### src/rtl/mem_arbiter.sv
// Two-requester (CPU/DMA) arbiter for a single-port synchronous memory.
// Each transfer is IDLE -> ACC -> RESP; CPU has priority, bounded by a DMA starvation limit.
module mem_arbiter #(
  parameter int ADDR_W  = 12,
  parameter int DATA_W  = 16,
  parameter int DMA_LIM = 3
) (
  input  logic              clk,
  input  logic              reset,
  input  logic              cpu_req,
  input  logic              cpu_we,
  input  logic [ADDR_W-1:0] cpu_addr,
  input  logic [DATA_W-1:0] cpu_wdata,
  output logic              cpu_gnt,
  output logic              cpu_done,
  output logic [DATA_W-1:0] cpu_rdata,
  input  logic              dma_req,
  input  logic              dma_we,
  input  logic [ADDR_W-1:0] dma_addr,
  input  logic [DATA_W-1:0] dma_wdata,
  output logic              dma_gnt,
  output logic              dma_done,
  output logic [DATA_W-1:0] dma_rdata,
  output logic              mem_en,
  output logic              mem_we,
  output logic [ADDR_W-1:0] mem_addr,
  output logic [DATA_W-1:0] mem_wdata,
  input  logic [DATA_W-1:0] mem_rdata,
  output logic [1:0]        dbg_state
);

  // Handshake: a requester raises req (with we/addr/wdata valid) and holds it until
  // its one-cycle done pulse; a req still high in the following IDLE is a new request.

  typedef enum logic [1:0] {
    IDLE = 2'd0,
    ACC  = 2'd1,
    RESP = 2'd2
  } state_t;

  localparam logic [3:0] STARVE_MAX = 4'(DMA_LIM);

  state_t              state_q, state_d;
  logic                owner_q;    // 0 = CPU, 1 = DMA
  logic                lat_we_q;
  logic [ADDR_W-1:0]   lat_addr_q;
  logic [DATA_W-1:0]   lat_wdata_q;
  logic [3:0]          starve_q;
  logic [DATA_W-1:0]   cpu_rdata_q, dma_rdata_q;
  logic                starve_full;
  logic                cpu_win, dma_win;

  assign starve_full = (starve_q == STARVE_MAX);

  always_comb begin
    cpu_win = 1'b0;
    dma_win = 1'b0;
    state_d = state_q;
    case (state_q)
      IDLE: begin
        cpu_win = cpu_req && !(dma_req && starve_full);
        dma_win = dma_req && !cpu_win;
        if (cpu_win || dma_win) state_d = ACC;
      end
      ACC:     state_d = RESP;
      RESP:    state_d = IDLE;
      default: state_d = IDLE;
    endcase
  end

  always_ff @(posedge clk or negedge reset) begin
    if (!reset) state_q <= IDLE;
    else        state_q <= state_d;
  end

  always_ff @(posedge clk or negedge reset) begin
    if (!reset) begin
      owner_q     <= 1'b0;
      lat_we_q    <= 1'b0;
      lat_addr_q  <= '0;
      lat_wdata_q <= '0;
      starve_q    <= '0;
      cpu_rdata_q <= '0;
      dma_rdata_q <= '0;
    end else begin
      if (cpu_win) begin
        owner_q     <= 1'b0;
        lat_we_q    <= cpu_we;
        lat_addr_q  <= cpu_addr;
        lat_wdata_q <= cpu_wdata;
      end else if (dma_win) begin
        owner_q     <= 1'b1;
        lat_we_q    <= dma_we;
        lat_addr_q  <= dma_addr;
        lat_wdata_q <= dma_wdata;
      end
      // Starvation only counts CPU wins that actually kept a waiting DMA out.
      if (state_q == IDLE) begin
        if (dma_win || !dma_req) starve_q <= '0;
        else if (cpu_win && !starve_full) starve_q <= starve_q + 4'd1;
      end
      // Memory read data is valid during RESP; capture it on the way back to IDLE.
      if (state_q == RESP && !lat_we_q) begin
        if (owner_q) dma_rdata_q <= mem_rdata;
        else         cpu_rdata_q <= mem_rdata;
      end
    end
  end

  assign mem_en    = (state_q == ACC);
  assign mem_we    = (state_q == ACC) && lat_we_q;
  assign mem_addr  = lat_addr_q;
  assign mem_wdata = lat_wdata_q;

  assign cpu_gnt   = (state_q != IDLE) && !owner_q;
  assign dma_gnt   = (state_q != IDLE) &&  owner_q;
  assign cpu_done  = (state_q == RESP) && !owner_q;
  assign dma_done  = (state_q == RESP) &&  owner_q;
  assign cpu_rdata = cpu_rdata_q;
  assign dma_rdata = dma_rdata_q;
  assign dbg_state = state_q;

endmodule

### config.mk
export PLATFORM = ihp-sg13g2
export DESIGN_NAME = mem_arbiter
export DESIGN_NICKNAME = d
export VERILOG_FILES = /design/src/rtl/mem_arbiter.sv
export SDC_FILE = /design/constraint.sdc
export NUM_CORES = 1
export LEC_CHECK = 0
export ABC_CLOCK_PERIOD_IN_PS = 970
export BUFFER_PORTS_ARGS = -buffer_cell sg13g2_buf_1
export CORE_ASPECT_RATIO = 0.9
export CORE_MARGIN = 20
export CORE_UTILIZATION = 45
export DETAILED_ROUTE_END_ITERATION = 16
export HOLD_SLACK_MARGIN = 0.08
export PLACE_DENSITY = 0.78
export SKIP_LAST_GASP = 1
export SYNTH_ARGS = -nofsm -noshare
export SYNTH_HDL_FRONTEND = slang
export SYNTH_SLANG_ARGS = --single-unit
### constraint.sdc
create_clock -name clk -period 0.97 [get_ports clk]
set_input_delay 0.291 -clock clk [delete_from_list [all_inputs] [get_ports clk]]
set_output_delay 0.291 -clock clk [all_outputs]
set_load 0.05 [all_outputs]
==> metrics <==
area of placed instances 7570 um2; static leakage roughly 320 nW; input/output buffers 145; Worst-Margin Slew 0.218 ns; antenna violations before repair 0; CTS buffer count 17; H-tree depth 4; required time of the critical path between 0.6 and 0.7 ns; hpwl dp 12.2 mm; ratio of final minimum period to clock period 119%; worst hold-check path type in2reg; CTS max path bufs 2; Hold Fails Final Rpt 0; Starting Density 46.4%; Placed Instances 520; crit start category register; CTS Hold Buffers Added 0; Max Fclk roughly 870 MHz; WP data arrival 0.86 ns; grt ovf 0; routability cong. 0.586; VDD IR max 0.0244 V; Antenna diodes 0; unique cell type count in the Yosys netlist 21; Final WS setup -0.182 ns; Final Cell Area 9550 um2; outcome complete, but fails checks; post-synthesis register bit count 68; shortest period the worst path allows 1.15 ns; ANT nets after route 0; largest net degree at the start of global routing 17; # IOs 146; die height 149 um; clk slew on worst S/H paths 0.03 ns; Routed wire per std cell 31.0 um; first-pass GRT wire length 24.7 mm; Row Count 28; fin cells 571; DR DRC count 0; Crit Path Max Fanout 4; Worst-Skew Late Latency 0.33 ns; Worst Setup Path Type reg2out; Synth Cell Area 5950 um2; 1st-iter DRT viols roughly 210; layout cell share with drive strength beyond 1 between 30% and 40%; Area Overhead vs Synth 60.6%; GRT Util Overall under 10%; Main synth FF type dfrbpq_1; Vias 3347; final setup fails 72; Slew HR 91.3%; Slew Limit Fails 0; core region area between 10000 and 15000 um2; Avg Cell Area, Syn 17.7 um2; clock root buffer buf_4; CTS tree built; sequential fraction of the synthesis area 56.0%; DIE AREA 24000 um2; Via density 5.86; Pwr per Cell Area 1770 nW/um2; number of global-route vias before repair 3355; # Taps 0; max-fanout violation count 1; max cap viols 0; Sink Count 68; Synth Net Count 414; unrepaired setup endpoints after global routing true; TritonRoute pass-1 iters 4; Synth Instances 336; WL final approximately 18 mm; Yosys warning total 1; layout net count 639; Die X 161 um; failing checks max-fanout violations, negative setup slack; CP endpoint kind output pin; skew final 0.00643 ns
==> synth_stat cells (3+ instances only) <==
master | count | share of area, %
dfrbpq_1 | 68 | 56
o21ai_1 | 62 | 9.5
nor2_1 | 61 | 7.4
a21oi_1 | 33 | 5.0
nand2_1 | 33 | 4.0
mux2_1 | 21 | 6.4
buf_1 | 14 | 1.7
mux2_2 | 12 | 4.0
buf_2 | 9 | 1.4
a22oi_1 | 4 | 0.73
nor2b_1 | 3 | 0.46
==> layer usage <==
metal   vias to the layer above  part of all wire (%)  GRT usage [%]  routed length, um
Metal5                        -                     0              0                  0
Metal4                        0                   2.7         0.0388                486
Metal3                       96                    41           13.9               7270
Metal2                     1583                    56           23.9               9920
Metal1                     1668                     -              -                  -
==> cells in the final DEF, fill, tap and decap left out <==
cell	synthesis	routed
nand3_1	1	1
buf_4	0	14
buf_16	0	1
nor2b_2	0	1
buf_1	14	116
a22oi_1	4	4
nand3b_1	2	2
dfrbpq_1	68	35
nand2b_1	2	2
nor2b_1	3	2
nor2_2	0	22
nor2_1	61	39
nor3_2	2	2
inv_1	2	14
buf_8	2	101
mux2_2	12	12
or2_2	1	2
buf_2	9	16
o21ai_1	62	62
and2_2	0	2
mux2_1	21	21
nand2b_2	1	1
a21oi_1	33	33
nand2_1	33	33
dfrbpq_2	0	33
==> registers in the layout (all words and copies together), names as in the netlist <==
name and count:
cpu_rdata 16, dbg_state 2, dma_rdata 16, lat_we_q 1
mem_addr 12, mem_wdata 16, owner_q 1, starve_q 4
==> path summary, 6_finish.rpt <==
kind | from | end | slack, ns | cells after the start
max in group asynchronous | reset | mem_addr[3] | 0.46 | 3
worst max register to register | starve_q[1] | mem_wdata[0] | -0.11 | 5
worst min-delay path | cpu_addr[11] | mem_addr[11] | 0.15 | 3
min in group asynchronous | reset | mem_addr[6] | 0.25 | 2
worst max-delay path | dbg_state[0] | mem_we | -0.18 | 3
worst min register to register | mem_wdata[8] | mem_wdata[8] | 0.30 | 2
==> final cells by class <==
type                            instances  area (um2)
Inverter                                2        10.9
Clock buffer                           17         392
Clock inverter                         12        65.3
Sequential cell                        68        3390
Timing Repair Buffer                  231        3230
Multi-Input combinational cell        241        2460
Fill cell                             500        3260
==> power by group <==
part	switching [mW]	internal (mW)
Combinational	4.16	4.04
Sequential	0.779	5.81
Clock	0.874	1.28
==> stage by stage <==
stage                     hold WS (ns)  setup WS, ns  TNS, ns  util [%]  total power [mW]
final                            0.146        -0.182    -4.22      74.6              16.9
after global routing             0.139        -0.232    -7.70      74.6              17.6
after floorplan                  0.268        -0.128    -3.17         -              10.1
after global placement           0.270        -0.194    -4.86      59.1              11.8
after detailed placement         0.277        -0.235    -5.50      59.1              11.9
after CTS                        0.132        -0.198    -3.29      68.5              15.2
==> repair_timing <==
action,4_1_cts,5_1_grt
hold endpoints to repair,0,0
pin swaps,10,15
setup buffers,16,7
resized for setup,148,122
endpoints found under the setup margin,103,132
==> worst max-delay path: stages, from the launching register on <==
cell      delay (ns)
dfrbpq_2        0.20
nor2b_2         0.12
and2_2          0.13
buf_8           0.09
==> cells by family (layout without fill, tap and decap cells) <==
logic type             count (synthesis)  after routing  synth area share (%)
and+or+nand+nor                      109            109                  14.3
AOI/OAI and AO/OA                     99             99                  15.2
DFF                                   68             68                  56.0
muxes                                 33             33                  10.4
buffers and inverters                 27            262                  4.06
Note: power is estimated with default switching activity, not from simulation.
